### src/rtl/lsu_splice_unit.sv
// Load/store splicer between the core memory stage and an XLEN-wide, naturally aligned data port.
// Handles B/H/W/D accesses, sign/zero extension, byte enables and optional two-beat line crossing.
`timescale 1ns/1ps
module lsu_splice_unit #(
  parameter int XLEN               = 64,
  parameter int ADDR_W             = 64,
  parameter int SUPPORT_MISALIGNED = 1
) (
  input  logic                clk,
  input  logic                rst_n,
  input  logic                req_valid,
  output logic                req_ready,
  input  logic                req_we,
  input  logic [1:0]          req_size,
  input  logic                req_unsigned,
  input  logic [ADDR_W-1:0]   req_addr,
  input  logic [XLEN-1:0]     req_wdata,
  output logic                mem_valid,
  input  logic                mem_ready,
  output logic                mem_we,
  output logic [ADDR_W-1:0]   mem_addr,
  output logic [XLEN/8-1:0]   mem_be,
  output logic [XLEN-1:0]     mem_wdata,
  input  logic                mem_rvalid,
  input  logic [XLEN-1:0]     mem_rdata,
  output logic                rsp_valid,
  output logic [XLEN-1:0]     rsp_rdata,
  output logic                rsp_err
);
  localparam int LB    = XLEN / 8;
  localparam int OFF_W = $clog2(LB);

  typedef enum logic [2:0] {IDLE, BEAT0, WAIT0, BEAT1, WAIT1, RESP} state_t;

  state_t              state_reg;
  logic                we_reg;
  logic                unsigned_reg;
  logic                split_reg;
  logic [1:0]          size_reg;
  logic [OFF_W-1:0]    off_reg;
  logic [ADDR_W-1:0]   line_reg;
  logic [XLEN-1:0]     wdata_reg;
  logic [XLEN-1:0]     line0_reg;

  // Lane placement works off the live request in IDLE and the latched one afterwards.
  logic [1:0]          cur_size;
  logic [OFF_W-1:0]    cur_off;
  logic [XLEN-1:0]     cur_wdata;
  logic [4:0]          cur_nbytes;
  logic [LB-1:0]       cur_keep;
  logic [2*LB-1:0]     be_full;
  logic [2*XLEN-1:0]   wd_full;
  logic                need_split;
  logic [ADDR_W-1:0]   req_line;

  assign cur_size   = (state_reg == IDLE) ? req_size : size_reg;
  assign cur_off    = (state_reg == IDLE) ? req_addr[OFF_W-1:0] : off_reg;
  assign cur_wdata  = (state_reg == IDLE) ? req_wdata : wdata_reg;
  assign cur_nbytes = 5'd1 << cur_size;
  assign cur_keep   = ~({LB{1'b1}} << cur_nbytes);
  assign be_full    = {{LB{1'b0}}, cur_keep} << cur_off;
  assign wd_full    = {{XLEN{1'b0}}, cur_wdata} << {cur_off, 3'b000};
  assign need_split = |be_full[2*LB-1:LB];
  assign req_line   = {req_addr[ADDR_W-1:OFF_W], {OFF_W{1'b0}}};

  // Load assembly: the two beats form one 2*XLEN window shifted down by the byte offset.
  logic [XLEN-1:0]     asm_lo;
  logic [XLEN-1:0]     asm_hi;
  logic [XLEN-1:0]     ld_raw;
  logic [XLEN-1:0]     ld_ext;
  logic [LB-1:0]       ld_keep;
  logic                ld_sign;
  logic                ld_fill;

  assign asm_lo  = (state_reg == WAIT1) ? line0_reg : mem_rdata;
  assign asm_hi  = (state_reg == WAIT1) ? mem_rdata : '0;
  assign ld_raw  = XLEN'({asm_hi, asm_lo} >> {off_reg, 3'b000});
  assign ld_keep = ~({LB{1'b1}} << (5'd1 << size_reg));

  always_comb begin
    ld_sign = ld_raw[XLEN-1];
    case (size_reg)
      2'd0:    ld_sign = ld_raw[7];
      2'd1:    ld_sign = ld_raw[15];
      2'd2:    ld_sign = ld_raw[31];
      default: ld_sign = ld_raw[XLEN-1];
    endcase
  end

  assign ld_fill = ld_sign & ~unsigned_reg;

  generate
    for (genvar gi = 0; gi < LB; gi++) begin : g_ext
      assign ld_ext[8*gi +: 8] = ld_keep[gi] ? ld_raw[8*gi +: 8] : {8{ld_fill}};
    end
  endgenerate

  always_ff @(posedge clk or negedge rst_n) begin
    if (!rst_n) begin
      state_reg    <= IDLE;
      req_ready    <= 1'b1;
      mem_valid    <= 1'b0;
      mem_we       <= 1'b0;
      mem_addr     <= '0;
      mem_be       <= '0;
      mem_wdata    <= '0;
      rsp_valid    <= 1'b0;
      rsp_rdata    <= '0;
      rsp_err      <= 1'b0;
      we_reg       <= 1'b0;
      unsigned_reg <= 1'b0;
      split_reg    <= 1'b0;
      size_reg     <= '0;
      off_reg      <= '0;
      line_reg     <= '0;
      wdata_reg    <= '0;
      line0_reg    <= '0;
    end else begin
      case (state_reg)
        IDLE: begin
          if (req_valid) begin
            req_ready    <= 1'b0;
            we_reg       <= req_we;
            unsigned_reg <= req_unsigned;
            split_reg    <= need_split;
            size_reg     <= req_size;
            off_reg      <= req_addr[OFF_W-1:0];
            line_reg     <= req_line;
            wdata_reg    <= req_wdata;
            if (need_split && SUPPORT_MISALIGNED == 0) begin
              state_reg <= RESP;
              rsp_valid <= 1'b1;
              rsp_err   <= 1'b1;
              rsp_rdata <= '0;
            end else begin
              state_reg <= BEAT0;
              mem_valid <= 1'b1;
              mem_we    <= req_we;
              mem_addr  <= req_line;
              mem_be    <= be_full[LB-1:0];
              mem_wdata <= req_we ? wd_full[XLEN-1:0] : '0;
            end
          end
        end
        BEAT0: begin
          if (mem_ready) begin
            mem_valid <= 1'b0;
            if (!we_reg) begin
              state_reg <= WAIT0;
            end else if (split_reg) begin
              state_reg <= BEAT1;
              mem_valid <= 1'b1;
              mem_addr  <= line_reg + ADDR_W'(LB);
              mem_be    <= be_full[2*LB-1:LB];
              mem_wdata <= wd_full[2*XLEN-1:XLEN];
            end else begin
              state_reg <= RESP;
              rsp_valid <= 1'b1;
              rsp_err   <= 1'b0;
              rsp_rdata <= '0;
            end
          end
        end
        WAIT0: begin
          if (mem_rvalid) begin
            if (split_reg) begin
              line0_reg <= mem_rdata;
              state_reg <= BEAT1;
              mem_valid <= 1'b1;
              mem_addr  <= line_reg + ADDR_W'(LB);
              mem_be    <= be_full[2*LB-1:LB];
              mem_wdata <= '0;
            end else begin
              state_reg <= RESP;
              rsp_valid <= 1'b1;
              rsp_err   <= 1'b0;
              rsp_rdata <= ld_ext;
            end
          end
        end
        BEAT1: begin
          if (mem_ready) begin
            mem_valid <= 1'b0;
            if (we_reg) begin
              state_reg <= RESP;
              rsp_valid <= 1'b1;
              rsp_err   <= 1'b0;
              rsp_rdata <= '0;
            end else begin
              state_reg <= WAIT1;
            end
          end
        end
        WAIT1: begin
          if (mem_rvalid) begin
            state_reg <= RESP;
            rsp_valid <= 1'b1;
            rsp_err   <= 1'b0;
            rsp_rdata <= ld_ext;
          end
        end
        RESP: begin
          rsp_valid <= 1'b0;
          req_ready <= 1'b1;
          state_reg <= IDLE;
        end
        default: begin
          state_reg <= IDLE;
          req_ready <= 1'b1;
          mem_valid <= 1'b0;
          rsp_valid <= 1'b0;
        end
      endcase
    end
  end
endmodule

### config.mk
export PLATFORM = ihp-sg13g2
export DESIGN_NAME = lsu_splice_unit
export DESIGN_NICKNAME = d
export VERILOG_FILES = /design/src/rtl/lsu_splice_unit.sv
export SDC_FILE = /design/constraint.sdc
export NUM_CORES = 1
export LEC_CHECK = 0
export ABC_AREA = 1
export BUFFER_PORTS_ARGS = -buffer_cell sg13g2_buf_1
export CAP_MARGIN = 20
export CORE_UTILIZATION = 42
export CTS_CLUSTER_SIZE = 4
export DETAILED_ROUTE_END_ITERATION = 7
export GPL_TIMING_DRIVEN = 0
export PLACE_DENSITY = 0.73
export SLEW_MARGIN = 20
export SYNTH_ARGS = -nofsm -noshare
export SYNTH_HDL_FRONTEND = slang
export SYNTH_SLANG_ARGS = --single-unit
### constraint.sdc
create_clock -name clk -period 2.1 [get_ports clk]
set_input_delay 0.21 -clock clk [delete_from_list [all_inputs] [get_ports clk]]
set_output_delay 0.21 -clock clk [all_outputs]
set_load 0.01 [all_outputs]
==> results of run 1 <==
final timing paths:
kind,slack [ps],end,depth (start not counted)
max,-390,mem_addr[52]$_DFFE_PN0P_,19
min,70,line0_reg[59]$_DFFE_PN0P_,3
max reg2reg,-390,mem_addr[52]$_DFFE_PN0P_,19
min reg2reg,280,rsp_err$_DFFE_PN0P_,1
max in group asynchronous,540,rsp_rdata[37]$_DFFE_PN0P_,7
min in group asynchronous,630,mem_valid$_DFFE_PN0P_,3
repair_timing:
action	4_1_cts	5_1_grt
pin swaps	103	171
hold buffers	2	83
setup buffers	195	150
setup endpoints to repair	333	249
endpoints found under the hold margin	2	95
resized for setup	322	375
layout by cell type, fill, tap and decap left out, types with 63 or more instances in the layout:
| cell type | netlist | layout |
|---|---|---|
| a21oi_1 | 376 | 277 |
| a21oi_2 | 1 | 100 |
| a22oi_1 | 66 | 66 |
| buf_1 | 230 | 944 |
| buf_16 | 2 | 158 |
| buf_2 | 42 | 143 |
| buf_4 | 6 | 67 |
| buf_8 | 7 | 70 |
| dfrbpq_1 | 401 | 394 |
| dlygate4sd3_1 | 0 | 85 |
| inv_1 | 379 | 360 |
| nand2_1 | 592 | 566 |
| nand2b_1 | 66 | 63 |
| nand3_1 | 133 | 133 |
| nor2_1 | 343 | 296 |
| o21ai_1 | 579 | 579 |
metrics by stage:
step | utilization | area (µm²)
finish | 0.593 | 62900
global route | 0.593 | 62900
CTS | 0.551 | 58500
detailed placement | 0.472 | 50000
global placement | 0.450 | 47800
floorplan | - | 44900
final cells by class:
type	instances	area (µm²)
Multi-Input combinational cell	2374	21700
Timing Repair Buffer	1064	10500
Fill cell	5495	43200
Sequential cell	401	19700
Clock buffer	129	5850
Tie cell	3	21.8
Inverter	386	2190
Clock inverter	2	12.7
Buffer	274	2970
metal layers:
layer	share of wire	GRT usage	wire, µm
Metal3	0.47	0.270	77500
Metal2	0.39	0.318	64200
Metal5	0.015	0.00226	2500
Metal4	0.12	0.0207	20300
logic make-up after synthesis:
kind of cell | count (synthesis) | synth area share
simple gates | 1248 | 0.218
compound gates | 1081 | 0.227
buf+inv | 673 | 0.101
flops | 401 | 0.438
xor+xnor | 23 | 0.00744
mux | 22 | 0.00890
other cells | 1 | 0.000162
Yosys cell counts, drive strengths merged (5+ instances only):
library cell / instances
nand2: 598
o21ai: 579
dfrbpq: 401
inv: 386
a21oi: 377
nor2: 347
buf: 287
nand3: 133
nor3: 75
a22oi: 66
nand2b: 66
a21o: 42
mux2: 22
a221oi: 17
xnor2: 15
xor2: 8
nand4: 7
and2: 6
nor4: 6
nand3b: 5
nor2b: 5
report_power, final:
group          internal [mW]  switching, mW
clock                   8.87           3.33
sequential              15.4           1.36
combinational           10.4           16.7
total                   34.7           21.4
worst min-delay path: cells and delay by family:
family          cells  cell delay [ps]
buf+inv             2               90
compound gates      1               70
==> impl_metrics.yaml, run 1 <==
job:
  max-cap-violations: 0
critical_path:
  crit_buf_inv: 5
  critPathMaxFanout: 4
  cp-end-kind: "flop"
  path_delay_family: "simple AND/OR/NAND/NOR gates"
  max_stage_delay_ps: 190
  required_ps: 2310
  worstPathArrival_ps: 2700
  crit_chain: "nand2_2 -> nor3_2 -> buf_1 -> nand4_1 -> buf_4 -> nor3_2 -> buf_1 -> nand4_1 -> nor3_2 -> nand3_1 -> nor3_2 -> nand3_1 -> buf_2 -> buf_1 -> nor2_2 -> nand3_1 -> xnor2_1 -> nor2_1 -> o21ai_1"
  critical_path_class: "flop to flop"
  crit_path_top_delay_cell: "dfrbpq_2"
  setup.worst_path.start_class: "flop"
  cp_common_cell: "nor3_2"
  startpoint: "line_reg[4]$_DFFE_PN0P_"
  timing.rr.start: "line_reg[4]$_DFFE_PN0P_"
drt:
  ant_nets: 0
  drt-wirelength-per-cell_um: 35.5
  drcViolationCount: 0
  drt-initial-drc-count: 3351
  drt_wl_total_um: 165000
  viasPerCell: 6.71
  dr.pass1.iters: 6
  vias: 31100
worst_hold_path:
  hold_path_class: "input pin to flop"
  worstHoldStart: "mem_rdata[59]"
global_routing:
  grt_usage: 0.152
  antenna_found_initial: 1
  grt_pass1_wl_um: 224000
  grt_max_degree: 17
  grt_overflow_total: 0
  first_global_vias: 28500
timing:
  setup_viol: 91
  period_minus_slack_ps: 2490
  skew_ps: 29.5
  fin_crit_sh: 1.18
  report.final.slew_viol_count: 0
  worst_slack_ps: -386
  whs_ps: 65.4
  drv_fanout: 1
  finalHoldViolations: 0
  tns_ps: -12450
  max_freq_mhz: 402
  max_slew_margin: 0.858
  worstMarginPinSlew_ps: 357
  rsz0062_at_grt: "true"
yosys:
  syn_inst: 3449
  ys_ff_latch: 401
  syn-cell-area_um2: 44800
  syn-mean-instance-area_um2: 13.0
  synth_cell_types: 33
  synth.area.top_cells: "dfrbpq_1 (44%), o21ai_1 (12%), nand2_1 (9.6%)"
  ys_warn_count: 1
  synth_top_area_share: 0.438
  ys.flop_type: "dfrbpq_1"
  synth-seq-area-share: 0.438
  synth_top_cell_by_area: "dfrbpq_1"
layout:
  diodes: 0
  drive_gt1_frac: 0.150
  finalNonFillerCells: 4633
  nets: 4823
  area_growth_pct: 40.2
power_and_ir_drop:
  power_mw: 56.1
  peakVddDrop_v: 0.0195
  leakagePower_nw: 3230
  p_per_area_nw_per_um2: 891
clock_tree:
  htree_levels: 4
  clk_latency_ps: 370
  tritoncts: "done"
  clockBufferDepth: 3
  cts_buffers: 118
  cts_root_buf: "buf_16"
  cts_num_sinks: 401
  clk_pin_slew_ps: 30
placed_design:
  io_buffers: 402
  gp_congestion: 0.658
  dp_hpwl_um: 126000
  preCtsSetupSlack_ps: -981
  post-place-cells: 4164
floorplanning:
  ioPinCount: 406
  num_rows: 86
  core_area_um2: 106000
  die_w_um: 362
  die_h_um: 362
  nWellTaps: 0
  dieArea_um2: 131000
  start_util: 0.423
status:
  violations: "max-fanout violations, negative setup slack"
  status: "finished with violations"
No activity file was read; power rests on OpenSTA's default activity.
==> inputs of run 2 (changes only) <==
==> constraint.sdc (replaced) <==
create_clock -name clk -period 2.1 [get_ports clk]
set_input_delay 0.42 -clock clk [delete_from_list [all_inputs] [get_ports clk]]
set_output_delay 0.42 -clock clk [all_outputs]
set_load 0.01 [all_outputs]
==> run 2 against run 1 <==
Power fell by 0.37%; worst setup slack improved by 24 ps; critical path depth did not move; highest routed layer unchanged; utilization fell by 1.3 points; the flow still finishes with violations (max-fanout violations, negative setup slack); wire length fell by 1.5%.
==> impl_metrics.yaml, run 2 (synthesized netlist as in run 1, its figures left out) <==
placed_design:
  place_area_um2: 50000
  preCtsSetupSlack_ps: -981
  dp_hpwl_um: 126000
  io_buffers: 402
  gp_congestion: 0.658
drt:
  dr.pass1.iters: 5
  metal3_length_um: 76800
  drt_wl_total_um: 162000
  drt-wirelength-per-cell_um: 35.7
  ant_nets: 0
  viasPerCell: 6.66
  drcViolationCount: 0
  drt-initial-drc-count: 3210
  vias: 30300
  metal4_length_um: 19400
  wl_metal2_um: 63200
timing:
  report.final.slew_viol_count: 0
  rsz0062_at_grt: "true"
  finalHoldViolations: 0
  worstMarginPinSlew_ps: 358
  max_freq_mhz: 406
  tns_ps: -12190
  worst_slack_ps: -362
  period_minus_slack_ps: 2460
  max_slew_margin: 0.857
  skew_ps: 27.3
  drv_fanout: 1
  fin_crit_sh: 1.17
  setup_viol: 92
critical_path:
  critPathMaxFanout: 5
  startpoint: "line_reg[4]$_DFFE_PN0P_"
  cp-end-kind: "flop"
  required_ps: 2320
  path_delay_family: "simple AND/OR/NAND/NOR gates"
  crit_buf_inv: 4
  crit_path_top_delay_cell: "dfrbpq_2"
  critical_path_class: "flop to flop"
  crit_chain: "nand2_2 -> nor3_2 -> buf_1 -> nand4_1 -> buf_4 -> nor3_2 -> buf_1 -> nand4_1 -> nor3_2 -> nand3_1 -> nor3_2 -> nand3_1 -> buf_2 -> nor3_2 -> nand3_1 -> nand2_1 -> nand3_1 -> nand2_1 -> nand2_1"
  max_stage_delay_ps: 190
  reg2reg_setup_slack_ps: -360
  timing.rr.start: "line_reg[4]$_DFFE_PN0P_"
  setup.worst_path.start_class: "flop"
  worstPathArrival_ps: 2680
  cp_common_cell: "nor3_2"
global_routing:
  grt_max_degree: 17
  grt_overflow_total: 0
  grt_pass1_wl_um: 224000
  first_global_vias: 28500
  antenna_found_initial: 2
  grt_usage: 0.152
layout:
  n_fill_cell: 5659
  final_common_cell: "buf_1"
  postLayoutCoreUtil: 0.580
  drive_gt1_frac: 0.153
  final_cell_mix: "buf_1 (944), o21ai_1 (579), nand2_1 (566)"
  nets: 4738
  fin_area_um2: 61500
  area_growth_pct: 37.1
  diodes: 0
floorplanning:
  die_h_um: 362
  start_util: 0.423
  die_w_um: 362
  core_area_um2: 106000
  dieArea_um2: 131000
  nWellTaps: 0
  num_rows: 86
  ioPinCount: 406
power_and_ir_drop:
  power_mw: 55.9
  peakVddDrop_v: 0.0205
  leakagePower_nw: 3270
  p_per_area_nw_per_um2: 908
clock_tree:
  clockBufferDepth: 3
  clk_latency_ps: 360
  htree_levels: 4
  tritoncts: "done"
  clk_pin_slew_ps: 20
  cts_root_buf: "buf_16"
  cts_buffers: 118
  cts_num_sinks: 401
worst_hold_path:
  hold_path_class: "input pin to flop"
  worstHoldStart: "req_addr[0]"
status:
  status: "finished with violations"
  violations: "max-fanout violations, negative setup slack"
job:
  max-cap-violations: 0
-- run 2: power breakdown --
group          switching, mW  internal (mW)
clock network           3.31           8.87
registers               1.35           15.4
logic                   16.6           10.3
-- run 2: what timing repair did --
action / in CTS / in global routing
setup endpoints to repair: 333 / 249
pin swaps: 103 / 171
hold buffers: 0 / 0
cloned: 0 / 0
setup buffers: 195 / 150
endpoints found under the hold margin: 0 / 0
resized for setup: 322 / 375
-- run 2: cell type report --
class / instances / area (µm²) / area share
multi-input combinational: 2374 / 21700 / 0.352
sequential: 401 / 19700 / 0.320
timing repair buffer: 979 / 9120 / 0.148
clock buffer: 129 / 5850 / 0.0951
buffer: 274 / 2970 / 0.0483
inverter: 386 / 2190 / 0.0357
tie: 3 / 21.8 / 0.000354
clock inverter: 2 / 12.7 / 0.000207
-- run 2: path summary, 6_finish.rpt --
kind	to	depth (start not counted)
min reg2reg	rsp_err$_DFFE_PN0P_	1
min in group asynchronous	mem_valid$_DFFE_PN0P_	3
min	off_reg[0]$_DFFE_PN0P_	3
max reg2reg	mem_addr[62]$_DFFE_PN0P_	19
max	mem_addr[62]$_DFFE_PN0P_	19
max in group asynchronous	rsp_rdata[37]$_DFFE_PN0P_	7
-- run 2: per-layer routing --
layer / share of wire / vias to the layer above / global-route usage
Metal5: 0.017 / - / 0.00226
Metal4: 0.12 / 303 / 0.0207
Metal3: 0.47 / 2460 / 0.270
Metal2: 0.39 / 13700 / 0.318
Metal1: - / 13900 / -
-- run 2: through the flow --
| stage | std cells | hold WS (ps) |
|---|---|---|
| floorplan | 3451 | 268 |
| global placement | 3853 | 265 |
| detailed placement | 4164 | 268 |
| CTS | 4457 | 200 |
| global route | 4548 | 138 |
| finish | 4548 | 248 |
-- run 2: worst min-delay path, delay by kind of cell --
kind | cells | cell delay, ps
buffers and inverters | 2 | 90
AOI/OAI and AO/OA | 1 | 60
==> inputs of run 3 (changes only) <==
- SETUP_SLACK_MARGIN: not set -> 0.3
==> run 3 against run 2 <==
The flow still finishes with violations (max-fanout violations, negative setup slack); worst hold slack got worse by 3.7 ps; register-to-register slack got worse by 50 ps; first-iteration DRC count rose by 1.0%; utilization rose by 3.9 points; design area rose by 6.8%; sequential power barely moved; worst setup slack got worse by 47 ps; clock power barely moved; largest cell class unchanged; largest power group unchanged.
==> impl_metrics.yaml, run 3 (synthesized netlist as in run 1, its figures left out) <==
layout:
  final_common_cell: "buf_1"
  final_cell_mix: "buf_1 (904), o21ai_1 (579), nand2_1 (562)"
  postLayoutCoreUtil: 0.619
  drive_gt1_frac: 0.175
  finalNonFillerCells: 4589
  area_growth_pct: 46.4
  nets: 4767
floorplanning:
  core_area_um2: 106000
  ioPinCount: 406
  die_h_um: 362
  die_w_um: 362
  dieArea_um2: 131000
  num_rows: 86
  nWellTaps: 0
  start_util: 0.423
clock_tree:
  htree_levels: 4
  cts_buffers: 118
  clockBufferDepth: 3
  cts_num_sinks: 401
  clk_pin_slew_ps: 20
  tritoncts: "done"
  ctsHoldBuffers: 0
  clk_latency_ps: 370
  cts_root_buf: "buf_16"
timing:
  finalHoldViolations: 0
  period_minus_slack_ps: 2510
  worstMarginPinSlew_ps: 502
  report.final.slew_viol_count: 0
  drv_fanout: 1
  worst_slack_ps: -408
  skew_ps: 46.0
  fin_crit_sh: 1.19
  max_slew_margin: 0.800
  rsz0062_at_grt: "true"
  max_freq_mhz: 399
  setup_viol: 194
placed_design:
  gp_congestion: 0.652
  post-place-cells: 4165
  io_buffers: 402
  dp_hpwl_um: 126000
global_routing:
  grt_max_degree: 17
  antenna_found_initial: 2
  grt_overflow_total: 0
  grt_pass1_wl_um: 227000
  first_global_vias: 28700
  grt_usage: 0.154
drt:
  ant_nets: 0
  drt_wl_total_um: 167000
  viasPerCell: 6.73
  drcViolationCount: 0
  drt-wirelength-per-cell_um: 36.4
  dr.pass1.iters: 5
  vias: 30900
  drt-initial-drc-count: 3243
power_and_ir_drop:
  comb_power_share: 0.522
  switchingPower_mw: 22.3
  swShare: 0.367
  leakagePower_nw: 3160
  p_per_area_nw_per_um2: 925
  p_int_mw: 38.5
  peakVddDrop_v: 0.0175
  pwr-share-seq: 0.276
  power_frac_clock: 0.202
status:
  status: "finished with violations"
  violations: "max-fanout violations, negative setup slack"
critical_path:
  path_delay_family: "buffers and inverters"
  crit_path_top_delay_cell: "dfrbpq_2"
  required_ps: 2330
  worstPathArrival_ps: 2740
  cp_common_cell: "buf_1"
  cp-end-kind: "flop"
  crit_buf_inv: 13
  critPathMaxFanout: 2
  crit_chain: "nand2_2 -> nor3_2 -> nand4_1 -> buf_4 -> nor3_2 -> buf_1 -> nand4_1 -> nor3_2 -> nand3_1 -> buf_1 -> buf_1 -> buf_1 -> buf_1 -> buf_1 -> buf_1 -> buf_1 -> buf_1 -> buf_1 -> buf_1 -> buf_1 -> xor2_1 -> a21oi_2 -> o21ai_1 -> o21ai_1"
  setup.worst_path.start_class: "flop"
  critical_path_class: "flop to flop"
  max_stage_delay_ps: 180
worst_hold_path:
  hold_path_class: "input pin to flop"
job:
  max-cap-violations: 0
[run 3: area by class of cell]
class,count,area (µm²)
fill,5237,40400
multi-input combinational,2374,21900
clock inverter,2,12.7
timing repair buffer,995,11300
tie,3,21.8
sequential,401,19600
inverter,386,2160
clock buffer,140,5930
buffer,287,4640
antenna,1,5.44
[run 3: worst paths after layout]
kind / from / endpoint / slack (ps) / depth (start not counted)
worst max-delay path: line_reg[3]$_DFFE_PN0P_ / mem_addr[32]$_DFFE_PN0P_ / -410 / 24
worst min-delay path: req_addr[26] / line_reg[26]$_DFFE_PN0P_ / 240 / 3
worst max register to register: line_reg[3]$_DFFE_PN0P_ / mem_addr[32]$_DFFE_PN0P_ / -410 / 24
worst min register to register: rsp_err$_DFFE_PN0P_ / rsp_err$_DFFE_PN0P_ / 280 / 1
max in group asynchronous: rst_n / rsp_rdata[53]$_DFFE_PN0P_ / 340 / 6
min in group asynchronous: rst_n / wdata_reg[44]$_DFFE_PN0P_ / 980 / 3
[run 3: per-layer routing]
metal | global-route usage | wire length (µm)
Metal3 | 0.274 | 79100
Metal2 | 0.319 | 65900
Metal4 | 0.0195 | 18600
Metal5 | 0.00697 | 3260
[run 3: timing repair]
item | CTS | global route
endpoints found under the hold margin | 0 | 0
pin swaps | 99 | 222
gates resized for setup | 544 | 481
endpoints found under the setup margin | 334 | 373
setup buffers | 143 | 138
[run 3: power groups by stage]
stage | combinational (mW) | sequential (mW) | clock [mW]
3_3_place_gp | 19.0 | 17.0 | 0
3_5_place_dp | 20.5 | 16.7 | 0
5_1_grt | 33.3 | 16.9 | 12.6
4_1_cts | 25.4 | 16.6 | 12.3
2_1_floorplan | 11.8 | 16.6 | 0
6_report | 31.7 | 16.8 | 12.3
[run 3: worst reg2reg max path, delay by kind of cell, from the launching register on]
| kind | cells | stage delay, ps |
|---|---|---|
| buffers and inverters | 13 | 990 |
| and+or+nand+nor | 7 | 930 |
| xor gates and xnor gates | 1 | 100 |
| AOI/OAI and AO/OA | 3 | 190 |
| DFF | 1 | 180 |
[run 3: stage by stage]
step	setup WS, ps	hold WS (ps)	setup TNS [ps]	total power, mW	cell area [µm²]
after detailed placement	-943	270	-201010	37.1	50100
after floorplan	204	268	0	28.4	44900
after global placement	-8420	265	-3288460	36.0	47800
after CTS	-260	202	-10240	54.3	60600
final	-408	244	-30120	60.8	65700
after global routing	-635	117	-76050	62.9	65700
